===== src/rtl/nonce_dispatcher.sv =====
// Multi-channel nonce source: one shared sequential counter (or LFSR) handed out round-robin.
// Optional LFSR mode is built only when NONCE_DISPATCH_LFSR_EN is defined.
module nonce_dispatcher #(
   parameter int          NONCE_W   = 32,
   parameter int          NUM_CH    = 4,
   parameter logic [31:0] LFSR_TAPS = 32'h80200003
) (
   input  logic                      clk,
   input  logic                      reset,
   input  logic                      start,
   input  logic                      mode,
   input  logic [NONCE_W-1:0]        seed,
   input  logic                      found,
   input  logic [NUM_CH-1:0]         req,
   output logic [NUM_CH-1:0]         nonce_valid,
   output logic [NUM_CH*NONCE_W-1:0] nonce,
   output logic                      busy,
   output logic                      done,
   output logic                      exhausted,
   output logic [31:0]               issued_cnt
);

   localparam int PTR_W = (NUM_CH > 1) ? $clog2(NUM_CH) : 1;
   localparam logic [NONCE_W-1:0] ALL_ONES = '1;

   typedef enum logic [1:0] {IDLE, RUN, DONE, EXH} state_t;

   state_t             state;
   logic [PTR_W-1:0]   ptr;
   logic [NONCE_W-1:0] cur;
   logic [NONCE_W-1:0] cur_next;
   logic [NONCE_W-1:0] load_val;
   logic               last;
   logic               grant_any;
   logic [PTR_W-1:0]   winner;
   logic [PTR_W-1:0]   ptr_after;

   function automatic logic [31:0] sat_inc(input logic [31:0] v);
      return (v == 32'hFFFF_FFFF) ? v : v + 32'd1;
   endfunction

   // First requester at or after the pointer, wrapping around the channel list.
   always_comb begin
      int idx;
      grant_any = 1'b0;
      winner    = '0;
      idx       = 0;
      for (int i = 0; i < NUM_CH; i++) begin
         idx = int'(ptr) + i;
         if (idx >= NUM_CH) idx = idx - NUM_CH;
         if (!grant_any && req[idx]) begin
            grant_any = 1'b1;
            winner    = PTR_W'(idx);
         end
      end
   end

   assign ptr_after = (int'(winner) == NUM_CH - 1) ? '0 : winner + 1'b1;

`ifdef NONCE_DISPATCH_LFSR_EN
   localparam logic [NONCE_W-1:0] TAPS = NONCE_W'(LFSR_TAPS);

   logic               lfsr_mode;
   logic [NONCE_W-1:0] start_val;

   function automatic logic [NONCE_W-1:0] lfsr_step(input logic [NONCE_W-1:0] v);
      return (v >> 1) ^ (v[0] ? TAPS : '0);
   endfunction

   // An all-zero LFSR state would lock up, so a zero seed starts from 1.
   assign load_val = (mode && seed == '0) ? {{(NONCE_W-1){1'b0}}, 1'b1} : seed;
   assign cur_next = lfsr_mode ? lfsr_step(cur) : cur + 1'b1;
   assign last     = lfsr_mode ? (cur_next == start_val) : (cur == ALL_ONES);

   always_ff @(posedge clk) begin
      if (reset) begin
         lfsr_mode <= 1'b0;
         start_val <= '0;
      end else if (start && state != RUN) begin
         lfsr_mode <= mode;
         start_val <= load_val;
      end
   end
`else
   logic unused_cfg;

   assign unused_cfg = mode ^ (^LFSR_TAPS);
   assign load_val   = seed;
   assign cur_next   = cur + 1'b1;
   assign last       = (cur == ALL_ONES);
`endif

   always_ff @(posedge clk) begin
      if (reset) begin
         state       <= IDLE;
         nonce_valid <= '0;
         nonce       <= '0;
         busy        <= 1'b0;
         done        <= 1'b0;
         exhausted   <= 1'b0;
         issued_cnt  <= '0;
         ptr         <= '0;
         cur         <= '0;
      end else begin
         nonce_valid <= '0;
         case (state)
            IDLE, DONE, EXH: begin
               if (start) begin
                  state      <= RUN;
                  cur        <= load_val;
                  issued_cnt <= '0;
                  ptr        <= '0;
                  busy       <= 1'b1;
                  done       <= 1'b0;
                  exhausted  <= 1'b0;
               end
            end
            RUN: begin
               if (found) begin
                  state <= DONE;
                  busy  <= 1'b0;
                  done  <= 1'b1;
               end else if (grant_any) begin
                  nonce[int'(winner)*NONCE_W +: NONCE_W] <= cur;
                  nonce_valid[winner] <= 1'b1;
                  issued_cnt          <= sat_inc(issued_cnt);
                  cur                 <= cur_next;
                  ptr                 <= ptr_after;
                  // The final value is still delivered on this grant.
                  if (last) begin
                     state     <= EXH;
                     busy      <= 1'b0;
                     done      <= 1'b1;
                     exhausted <= 1'b1;
                  end
               end
            end
            default: state <= IDLE;
         endcase
      end
   end

endmodule


===== config.mk =====
export PLATFORM = ihp-sg13g2
export DESIGN_NAME = nonce_dispatcher
export DESIGN_NICKNAME = d
export VERILOG_FILES = /design/src/rtl/nonce_dispatcher.sv
export SDC_FILE = /design/constraint.sdc
export NUM_CORES = 1
export LEC_CHECK = 0
export BUFFER_PORTS_ARGS = -buffer_cell sg13g2_buf_2
export CAP_MARGIN = 5
export CORE_MARGIN = 20
export CORE_UTILIZATION = 51
export CTS_CLUSTER_SIZE = 7
export DETAILED_ROUTE_END_ITERATION = 8
export PLACE_DENSITY_LB_ADDON = 0.3
export SLEW_MARGIN = 5
export SYNTH_ARGS = -nofsm -noshare
export SYNTH_HDL_FRONTEND = slang
export SYNTH_SLANG_ARGS = --single-unit

===== constraint.sdc =====
create_clock -name clk -period 1.35 [get_ports clk]
set_clock_uncertainty 0.05 [all_clocks]
set_input_delay 0.2025 -clock clk [delete_from_list [all_inputs] [get_ports clk]]
set_output_delay 0.2025 -clock clk [all_outputs]
set_load 0.01 [all_outputs]

Word-level counts from Yosys, hierarchy flattened
Index checks and enable logic that the tools add are counted.
Widths: inputs -> output; s select.
Operators by class
  div/mod/pow operators: 0
  equality and inequality tests: 13
  bitwise logic cells: 3
  shift-type cells: 2
  $add $sub $neg: 11
  multiplexer cells: 58
  reduce and logical (&&, ||, !) cells: 15
  multipliers: 0
  magnitude comparators: 10
Operators by type and width (count)
  $mux 32: 11
  $bwmux 128: 1
  $lt 32x4->1 const B: 4
  $pmux 32 s2: 2
  $shift 32x33->128 const A: 1
  $shiftx 32x33->128: 1
  $add 32x1->32 const B: 2
  $eq 32x32->1 const B: 2
  $neg 7->33: 1
  $mux 2: 12
  $mux 1: 22
  $sub 3x3->4 const B: 3
  $ne 2x2->1 const B: 5
  $ge 3x3->1 const B: 3
  $reduce_and 3->1: 3
  $bmux 1 s2: 4
  $pmux 2 s2: 2
  $reduce_and 4->1: 2
  $add 2x2->3 const B: 2
  $ne 3x3->1 const B: 2
  $pmux 1 s2: 3
  $eq 2x1->1 const B: 2
  $eq 2x2->1 const B: 2
  $logic_and 1x1->1: 4
  12 further kinds: 16
Word-level totals
  register bits after elaboration: 203
  bits in writable memories: 0
  memories: 0
  latch bits: 0
  word-level logic and storage cells: 121
  ROM bits: 0
  output and inout bits: 167

Logic depth before layout (Yosys ltp)
Gate-level depths: netlist (run 1).
  word-level depth: 20
  gate-level depth with buffers: 9
  depth with buffers taken out: 5

Least setup slack after synthesis (run 1)
OpenSTA, ideal clock, no wires.
  kind: register -> register
  start point: reg issued_cnt[2]
  end point: reg issued_cnt[27]
  cell stages (with the launch flop): 9
  slack: -0.097 ns
  required time: 1.178 ns
  library setup time: 0.122 ns
  arrival: 1.275 ns
  path buffers: 3
  cells stage by stage: dfrbpq_1 and4_1 buf_2 nand4_1 buf_2 or4_1 buf_1 nor3_1 mux2_1
On the way
  longest elaborated chain between the ends: 5
Ends and longest elaborated chain
  start, declared: RTL line 20  | output logic [31:0] issued_cnt
  start signal, assigned: RTL line 126  | issued_cnt <= sat_inc(issued_cnt);
  $add 32x1->32: RTL line 39  | return (v == 32'hFFFF_FFFF) ? v : v + 32'd1;
  $mux 32: RTL line 39
  $mux 32: RTL line 123  | end else if (grant_any) begin
  $mux 32: RTL line 119  | if (found) begin
  $pmux 32 s2: RTL line 106  | case (state)
Several ways; a longest one is shown, not always the timed one. The select of a mux whose other input is x is not followed.
A chain may end at the register's enable or synchronous reset.

Final worst setup path (run 1)
  start point: reg issued_cnt[3]
  end point: reg issued_cnt[25]
The elaborated chain is that of the path after synthesis.

==> results of run 1 <==
-- area by class of cell --
type,instances,area (um^2)
fill,1607,10100
clock buffer,44,1690
tie,202,1470
sequential,202,9910
multi-input combinational,721,8430
inverter,25,138
clock inverter,1,5.44
timing repair buffer,445,4570
-- cells by family after synthesis --
kind of cell	synth area share
and+or+nand+nor	0.221
DFF	0.523
muxes	0.149
AOI/OAI and AO/OA	0.0605
buffers and inverters	0.0463
other	0.000384
-- cell usage in the layout, fill, tap and decap left out, types with 3 or more instances in the layout --
master	instances
nor4_2	17
and3_1	8
or2_1	5
nor3_2	13
nand3_1	33
nor2b_1	157
buf_16	40
nand2_1	41
buf_8	35
nor3_1	19
mux2_1	155
and2_1	34
nand4_1	23
a221oi_1	8
nor2_2	4
a22oi_1	20
and4_1	11
nand2b_1	4
tiehi	202
nor2_1	62
buf_4	21
a21oi_2	3
dfrbpq_2	8
dfrbpq_1	194
or3_1	6
buf_2	253
or4_1	4
buf_1	140
a21oi_1	37
a21o_1	10
o21ai_1	34
inv_1	25
-- sequential cells by signal (all words and copies together) (netlist names) --
register and cells:
busy 1, cur 32, done 1, exhausted 1, issued_cnt 32, nonce 128
nonce_valid 4, ptr 2, state 1
-- final timing paths --
path                 start        endpoint  slack (ns)  cells after the start
max          issued_cnt[3]  issued_cnt[25]       -0.02                      7
min                  found        state[0]        0.05                      2
max reg2reg  issued_cnt[3]  issued_cnt[25]       -0.02                      7
min reg2reg      exhausted       exhausted        0.25                      2
-- stage by stage --
stage               hold WS (ns)  worst slack, ns  instances
CTS                       0.0274          -0.0186       1621
finish                    0.0500          -0.0180       1640
floorplan                  0.237          -0.0292       1236
global route              0.0238          -0.0953       1640
global placement           0.228          -0.0773       1567
detailed placement         0.232          -0.0873       1567
-- routing by layer --
metal	vias up	track usage
Metal2	4136	0.275
Metal4	4	0.00177
Metal1	4749	-
Metal3	277	0.151
Metal5	-	0
-- report_power, final --
part           internal [W]  switching, W
registers           0.00825     0.0000466
clock network       0.00395       0.00186
logic              0.000360      0.000492
total                0.0126       0.00240
-- what timing repair did --
item	4_1_cts	5_1_grt
hold endpoints to repair	0	0
pin swaps	7	36
gates resized for setup	13	58
setup buffers	9	19
endpoints found under the setup margin	36	186
==> flow_metrics.env, run 1 <==
export IMPL_synthCells=1035
export IMPL_ys_flop_type="dfrbpq_1"
export IMPL_dr_wl_metal4_um=1750
export IMPL_worstPathArrival_ns=1.48
export IMPL_finalSetupViolCount=15
export IMPL_period_share=1.01
export IMPL_max_cap_violations=0
export IMPL_antennaDiodeCount=0
export IMPL_yosysTopAreaCell="dfrbpq_1"
export IMPL_drive_above_1_share=0.247
export IMPL_grt_max_degree=9
export IMPL_routedWlPerCell_um=26.9
export IMPL_ir_worst_vdd_mv=9.73
export IMPL_yosysSeqAreaShare=0.523
export IMPL_power_w=0.0150
export IMPL_p_leak_nw=828
export IMPL_rsz0062_at_grt="yes"
export IMPL_start_kind="flip-flop"
export IMPL_p_per_area_nw_per_um2=571
export IMPL_numCtsBuffers=38
export IMPL_cpPeakStageDelay_ns=0.22
export IMPL_finalCriticalPeriod_ns=1.37
export IMPL_via_count=9166
export IMPL_syn_area_um2=18900
export IMPL_cts_tree="built"
export IMPL_routedLengthmetal2_um=24500
export IMPL_yosysUniqueCellTypes=31
export IMPL_worstHoldPathType="primary input to flip-flop"
export IMPL_drtIter0Drc=516
export IMPL_path_clk_slew_ns=0.02
export IMPL_post_route_util=0.722
export IMPL_drc=0
export IMPL_status="finished with violations"
export IMPL_slowest_stage="or4_1"
export IMPL_num_rows=50
export IMPL_cp_cell_sequence="and4_1, nand4_1, buf_4, or4_1, buf_8, nor3_2, mux2_1"
export IMPL_hold_viol=0
export IMPL_clk_path_buf_depth=3
export IMPL_cts_htree_levels=3
export IMPL_crit_family="simple AND/OR/NAND/NOR gates"
export IMPL_violations="negative setup slack"
export IMPL_ios=208
export IMPL_overflow=0
export IMPL_synth_most_common_cell="dfrbpq_1"
export IMPL_taps=0
export IMPL_fmax_mhz=731
export IMPL_drv_slew=0
export IMPL_routed_wl_um=44200
export IMPL_antenna_found_initial=0
export IMPL_synthTopCellsByCount="dfrbpq_1, nor2b_1, mux2_1, nor2_1, buf_1"
export IMPL_synth_top_area_share=0.523
export IMPL_synth_warnings=1
export IMPL_syn_to_final_growth_pct=38.5
export IMPL_die_w_um=233
export IMPL_setup_worst_path_class="flip-flop to flip-flop"
export IMPL_clk_latency_ns=0.29
export IMPL_drt_pass1_iter_count=5
export IMPL_endpoint_kind="flip-flop"
export IMPL_wl_metal3_um=17900
export IMPL_final_area_um2=26200
export IMPL_crit_path_max_fanout=6
export IMPL_io_buffers=206
export IMPL_tightest_slew_ns=0.355
export IMPL_tns_ns=-0.149
export IMPL_syn_area_per_cell_um2=18.3
export IMPL_worst_path_buf_inv=2
export IMPL_synth_seq_cells=202
export IMPL_fanout_violations=0
export IMPL_grtUsageTotal=0.103
export IMPL_placed_area_um2=23800
export IMPL_core_area_um2=36300
export IMPL_grt_pass1_vias=9216
export IMPL_cp_required_ns=1.47
export IMPL_relSlewSlack=0.858
export IMPL_grt_pass1_wl_um=65400
export IMPL_netlist_top_cells_area="dfrbpq_1, mux2_1, nor2b_1, nor2_1, buf_1"
export IMPL_fin_ws_ns=-0.0180
export IMPL_cts_sinks=202
export IMPL_ctsRootBufferMaster="buf_8"
export IMPL_die_area_um2=54100
export IMPL_nets=1676
export IMPL_dieHeight_um=233
export IMPL_cts_hold_buffers=0
export IMPL_highest_layer="Metal5"
export IMPL_dpl_hpwl_um=33800
export IMPL_postRouteAntennaNets=0
export IMPL_viasPerCell=5.59
export IMPL_start_util=0.521
export IMPL_place_congestion=0.530
No activity file was read; power rests on OpenSTA's default activity.
==> inputs of run 2 (changes only) <==
==> constraint.sdc (replaced) <==
create_clock -name clk -period 1.35 [get_ports clk]
set_clock_uncertainty 0.05 [all_clocks]
set_input_delay 0.135 -clock clk [delete_from_list [all_inputs] [get_ports clk]]
set_output_delay 0.135 -clock clk [all_outputs]
set_load 0.01 [all_outputs]
==> flow_metrics.env, run 2 (synthesis results as in run 1) <==
export IMPL_die_area_um2=54100
export IMPL_final_cell_mix="buf_2, tiehi, dfrbpq_1"
export IMPL_via_count=9106
export IMPL_postRouteAntennaNets=0
export IMPL_largest_register_ffs=128
export IMPL_grt_max_degree=9
export IMPL_drt_pass1_iter_count=5
export IMPL_tightest_slew_ns=0.343
export IMPL_worstReg2RegStart="done"
export IMPL_antenna_found_initial=0
export IMPL_period_share=1.01
export IMPL_dr_wl_metal4_um=1160
export IMPL_hold_viol=0
export IMPL_start_kind="flip-flop"
export IMPL_syn_to_final_growth_pct=39.3
export IMPL_drive_above_1_share=0.244
export IMPL_antennaDiodeCount=0
export IMPL_reg2reg_to="nonce[41]"
export IMPL_cp_required_ns=1.47
export IMPL_start_util=0.521
export IMPL_routedWlPerCell_um=26.6
export IMPL_worst_hold_slack_ns=0.0329
export IMPL_cts_tree="built"
export IMPL_largestRegisters="nonce x128, cur x32, issued_cnt x32"
export IMPL_dieHeight_um=233
export IMPL_hp_start="seed[24]"
export IMPL_crit_path_max_fanout=8
export IMPL_fmax_mhz=733
export IMPL_cpPeakStageDelay_ns=0.19
export IMPL_fin_ws_ns=-0.0136
export IMPL_fanout_violations=0
export IMPL_grtUsageTotal=0.104
export IMPL_routedLengthmetal2_um=24600
export IMPL_hold_depth=3
export IMPL_ir_worst_vdd_mv=18.1
export IMPL_wl_metal3_um=18200
export IMPL_worstHoldPathType="primary input to flip-flop"
export IMPL_rrSetupSlack_ns=-0.01
export IMPL_violations="negative setup slack"
export IMPL_dpl_hpwl_um=33700
export IMPL_top_register="nonce"
export IMPL_finalCriticalPeriod_ns=1.36
export IMPL_ios=208
export IMPL_routed_wl_um=44000
export IMPL_numCtsBuffers=38
export IMPL_p_per_area_nw_per_um2=569
export IMPL_worstPathArrival_ns=1.48
export IMPL_worst_path_buf_inv=4
export IMPL_ctsRootBufferMaster="buf_8"
export IMPL_grt_pass1_wl_um=65300
export IMPL_r2r_cells=9
export IMPL_layout_commonest_cell="buf_2"
export IMPL_p_leak_nw=827
export IMPL_core_area_um2=36300
export IMPL_crit_family="simple AND/OR/NAND/NOR gates"
export IMPL_clk_path_buf_depth=3
export IMPL_overflow=0
export IMPL_taps=0
export IMPL_endpoint_kind="flip-flop"
export IMPL_num_rows=50
export IMPL_viasPerCell=5.52
export IMPL_clk_latency_ns=0.29
export IMPL_cp_cell_sequence="nand2b_2, nor3_2, buf_1, and4_1, buf_2, nand2_2, buf_8, buf_16, mux2_1"
export IMPL_grt_pass1_vias=9123
export IMPL_max_cap_violations=0
export IMPL_nFillCells=1572
export IMPL_slowest_stage="dfrbpq_2"
export IMPL_path_clk_slew_ns=0.03
export IMPL_relSlewSlack=0.863
export IMPL_io_buffers=206
export IMPL_die_w_um=233
export IMPL_drv_slew=0
export IMPL_setup_worst_path_class="flip-flop to flip-flop"
export IMPL_drtIter0Drc=554
export IMPL_rsz0062_at_grt="yes"
export IMPL_post_route_util=0.726
export IMPL_min_to="cur[24]"
export IMPL_cts_sinks=202
export IMPL_drc=0
export IMPL_status="finished with violations"
export IMPL_place_congestion=0.535
export IMPL_finalSetupViolCount=12
export IMPL_cts_htree_levels=3
export IMPL_nets=1687
==> run 2: where the power goes <==
part           internal, W  switching, W
combinational     0.000380      0.000494
sequential         0.00825     0.0000491
clock              0.00395       0.00188
==> run 2: area by class of cell <==
type,count,area [um^2],share of cell area
Inverter,25,136,0.00516
Tie cell,202,1470,0.0556
Sequential cell,202,9910,0.376
Clock inverter,1,5.44,0.000207
Timing Repair Buffer,456,4730,0.180
Clock buffer,44,1690,0.0640
Multi-Input combinational cell,721,8420,0.319
==> run 2: layer usage <==
metal   part of all wire  track usage
Metal5                 0            0
Metal2              0.56        0.272
Metal4             0.026      0.00105
Metal3              0.41        0.154
==> run 2: what timing repair did <==
item / CTS / global route
hold buffers: 4 / 2
setup endpoints to repair: 70 / 192
setup buffers: 15 / 21
pin swaps: 10 / 41
gates resized for setup: 17 / 81
hold endpoints to repair: 4 / 2
==> run 2: how the worst max path moves through the flow <==
stage | cells past startpoint | startpoint | to | slack (ns)
2_1_floorplan | 8 | done | nonce[116] | -0.03
3_3_place_gp | 6 | done | issued_cnt[13] | -0.03
3_5_place_dp | 7 | issued_cnt[3] | issued_cnt[9] | -0.06
4_1_cts | 8 | done | nonce[40] | -0.008
5_1_grt | 7 | issued_cnt[9] | issued_cnt[30] | -0.08
6_report | 9 | done | nonce[41] | -0.01
==> run 2: stage by stage <==
step | total power [W] | cell area [um^2] | setup WS [ns] | TNS [ns] | std cells
final | 0.0150 | 26400 | -0.0136 | -0.0688 | 1651
after detailed placement | 0.00912 | 23700 | -0.0582 | -1.71 | 1565
after global routing | 0.0154 | 26400 | -0.0810 | -4.10 | 1651
after CTS | 0.0150 | 25600 | -0.00779 | -0.0287 | 1629
after floorplan | 0.00879 | 20500 | -0.0292 | -0.817 | 1236
after global placement | 0.00910 | 23700 | -0.0279 | -0.0467 | 1565
==> run 2: tightest hold or removal path: stages <==
cell,delay (ns)
buf_2,0.06
nand3_1,0.06
nand4_1,0.05
==> inputs of run 3 (changes only) <==
--- a/config.mk
+++ b/config.mk
@@ -11,7 +11,7 @@
 export CORE_UTILIZATION = 51
 export CTS_CLUSTER_SIZE = 7
 export DETAILED_ROUTE_END_ITERATION = 8
-export PLACE_DENSITY_LB_ADDON = 0.3
+export PLACE_DENSITY = 0.78
 export SLEW_MARGIN = 5
 export SYNTH_ARGS = -nofsm -noshare
 export SYNTH_HDL_FRONTEND = slang
==> flow_metrics.env, run 3 (synthesis results as in run 1) <==
export IMPL_status="finished with violations"
export IMPL_violations="negative setup slack"
export IMPL_hp_start="seed[6]"
export IMPL_min_to="cur[6]"
export IMPL_reg2reg_to="done"
export IMPL_final_area_um2=26700
export IMPL_switchingPower_w=0.00248
export IMPL_io_buffers=206
export IMPL_rrSetupSlack_ns=-0.05
export IMPL_clock_power_share=0.389
export IMPL_p_int_w=0.0126
export IMPL_relSlewSlack=0.882
export IMPL_setup_worst_path_class="flip-flop to flip-flop"
export IMPL_drv_slew=0
export IMPL_p_per_area_nw_per_um2=565
export IMPL_largestRegisters="nonce x128, cur x32, issued_cnt x32"
export IMPL_start_util=0.521
export IMPL_nets=1682
export IMPL_endpoint_kind="flip-flop"
export IMPL_r2r_cells=6
export IMPL_overflow=0
export IMPL_clk_latency_ns=0.29
export IMPL_die_w_um=233
export IMPL_numCtsBuffers=38
export IMPL_dieHeight_um=233
export IMPL_final_cell_mix="buf_2, tiehi, dfrbpq_1"
export IMPL_antennaDiodeCount=0
export IMPL_start_kind="flip-flop"
export IMPL_max_cap_violations=0
export IMPL_cp_required_ns=1.46
export IMPL_top_register="nonce"
export IMPL_finalSetupViolCount=20
export IMPL_routed_wl_um=45200
export IMPL_dpl_hpwl_um=33900
export IMPL_path_clk_slew_ns=0.02
export IMPL_dp_cells=1557
export IMPL_drive_above_1_share=0.254
export IMPL_rsz0062_at_grt="yes"
export IMPL_grt_max_degree=9
export IMPL_drtIter0Drc=522
export IMPL_tns_ns=-0.284
export IMPL_antenna_found_initial=0
export IMPL_tightest_slew_ns=0.296
export IMPL_grt_pass1_vias=9142
export IMPL_comb_power_share=0.060
export IMPL_netSwitchingFraction=0.165
export IMPL_largest_register_ffs=128
export IMPL_place_congestion=0.539
export IMPL_num_rows=50
export IMPL_worstReg2RegStart="cur[7]"
export IMPL_finalCriticalPeriod_ns=1.40
export IMPL_ir_worst_vdd_mv=20.1
export IMPL_worstPathArrival_ns=1.50
export IMPL_routedWlPerCell_um=27.5
export IMPL_period_share=1.04
export IMPL_pre_cts_slack_ns=-0.0342
export IMPL_via_count=9137
export IMPL_seq_power_share=0.551
export IMPL_fanout_violations=0
export IMPL_hold_depth=3
export IMPL_fin_ws_ns=-0.0492
export IMPL_viasPerCell=5.56
export IMPL_ios=208
export IMPL_cts_sinks=202
export IMPL_worstHoldPathType="primary input to flip-flop"
export IMPL_core_area_um2=36300
export IMPL_drc=0
export IMPL_clk_path_buf_depth=3
export IMPL_ctsRootBufferMaster="buf_8"
export IMPL_routedLengthmetal2_um=24800
export IMPL_placed_area_um2=23700
export IMPL_stdcell_count=1644
export IMPL_syn_to_final_growth_pct=41.0
export IMPL_postRouteAntennaNets=0
export IMPL_fmax_mhz=715
export IMPL_drt_pass1_iter_count=5
export IMPL_layout_commonest_cell="buf_2"
export IMPL_p_leak_nw=815
export IMPL_grt_pass1_wl_um=66000
export IMPL_grtUsageTotal=0.104
export IMPL_wl_metal3_um=18600
export IMPL_cts_tree="built"
export IMPL_cts_htree_levels=3
export IMPL_crit_path_max_fanout=5
export IMPL_taps=0
export IMPL_hold_viol=0
export IMPL_dr_wl_metal4_um=1910
export IMPL_die_area_um2=54100
==> run 3: changes by cell type in the layout (fill, tap and decap cells not counted), moves of 4 or more <==
cell,change
a21oi_2,+6
nor2_2,+8
nor2_1,-8
buf_16,+10
a21oi_1,-6
buf_4,-7
buf_2,-4
buf_1,-4
==> run 3: critical path: stages (launching register included) <==
cell and delay, ns:
dfrbpq_1 0.18, nand4_1 0.16, nor4_2 0.24, and4_2 0.30, buf_8 0.11, nand3_1 0.10
a21oi_1 0.12
==> run 3: how the worst max path moves through the flow <==
| stage | cells after the start | end | start |
|---|---|---|---|
| 5_1_grt | 10 | cur[31] | done |
| 3_3_place_gp | 6 | exhausted | cur[10] |
| 4_1_cts | 7 | issued_cnt[27] | issued_cnt[3] |
| 6_report | 6 | done | cur[7] |
| 2_1_floorplan | 8 | nonce[116] | done |
| 3_5_place_dp | 9 | cur[17] | req[2] |
==> run 3: area by class of cell <==
type	instances	area, um^2
Inverter	25	136
Sequential cell	202	9910
Multi-Input combinational cell	721	8490
Fill cell	1554	9620
Timing Repair Buffer	451	4990
Clock buffer	42	1670
Tie cell	202	1470
Clock inverter	1	5.44
==> run 3: timing repair <==
action	4_1_cts	5_1_grt
resized for setup	6	112
setup endpoints to repair	41	174
hold endpoints to repair	4	1
hold buffers	4	1
pin swaps	7	75
setup buffers	8	32
==> run 3: through the flow <==
step	power [W]	hold WS [ns]	util
after CTS	0.0149	0.00121	0.702
after detailed placement	0.00912	0.243	0.652
after floorplan	0.00879	0.191	-
after global placement	0.00910	0.249	0.652
after global routing	0.0154	0.00285	0.735
final	0.0151	0.0167	0.735
==> run 3: metal layers <==
metal | share of wire | GRT usage
Metal4 | 0.042 | 0.000724
Metal3 | 0.41 | 0.154
Metal5 | 0.00011 | 0
Metal2 | 0.55 | 0.274
==> run 3: power by group through the flow <==
stage	combinational, W	clock [W]	sequential (W)
2_1_floorplan	0.000441	0	0.00835
3_3_place_gp	0.000751	0	0.00835
3_5_place_dp	0.000767	0	0.00835
4_1_cts	0.000782	0.00587	0.00829
5_1_grt	0.000991	0.00611	0.00830
6_report	0.000911	0.00586	0.00829
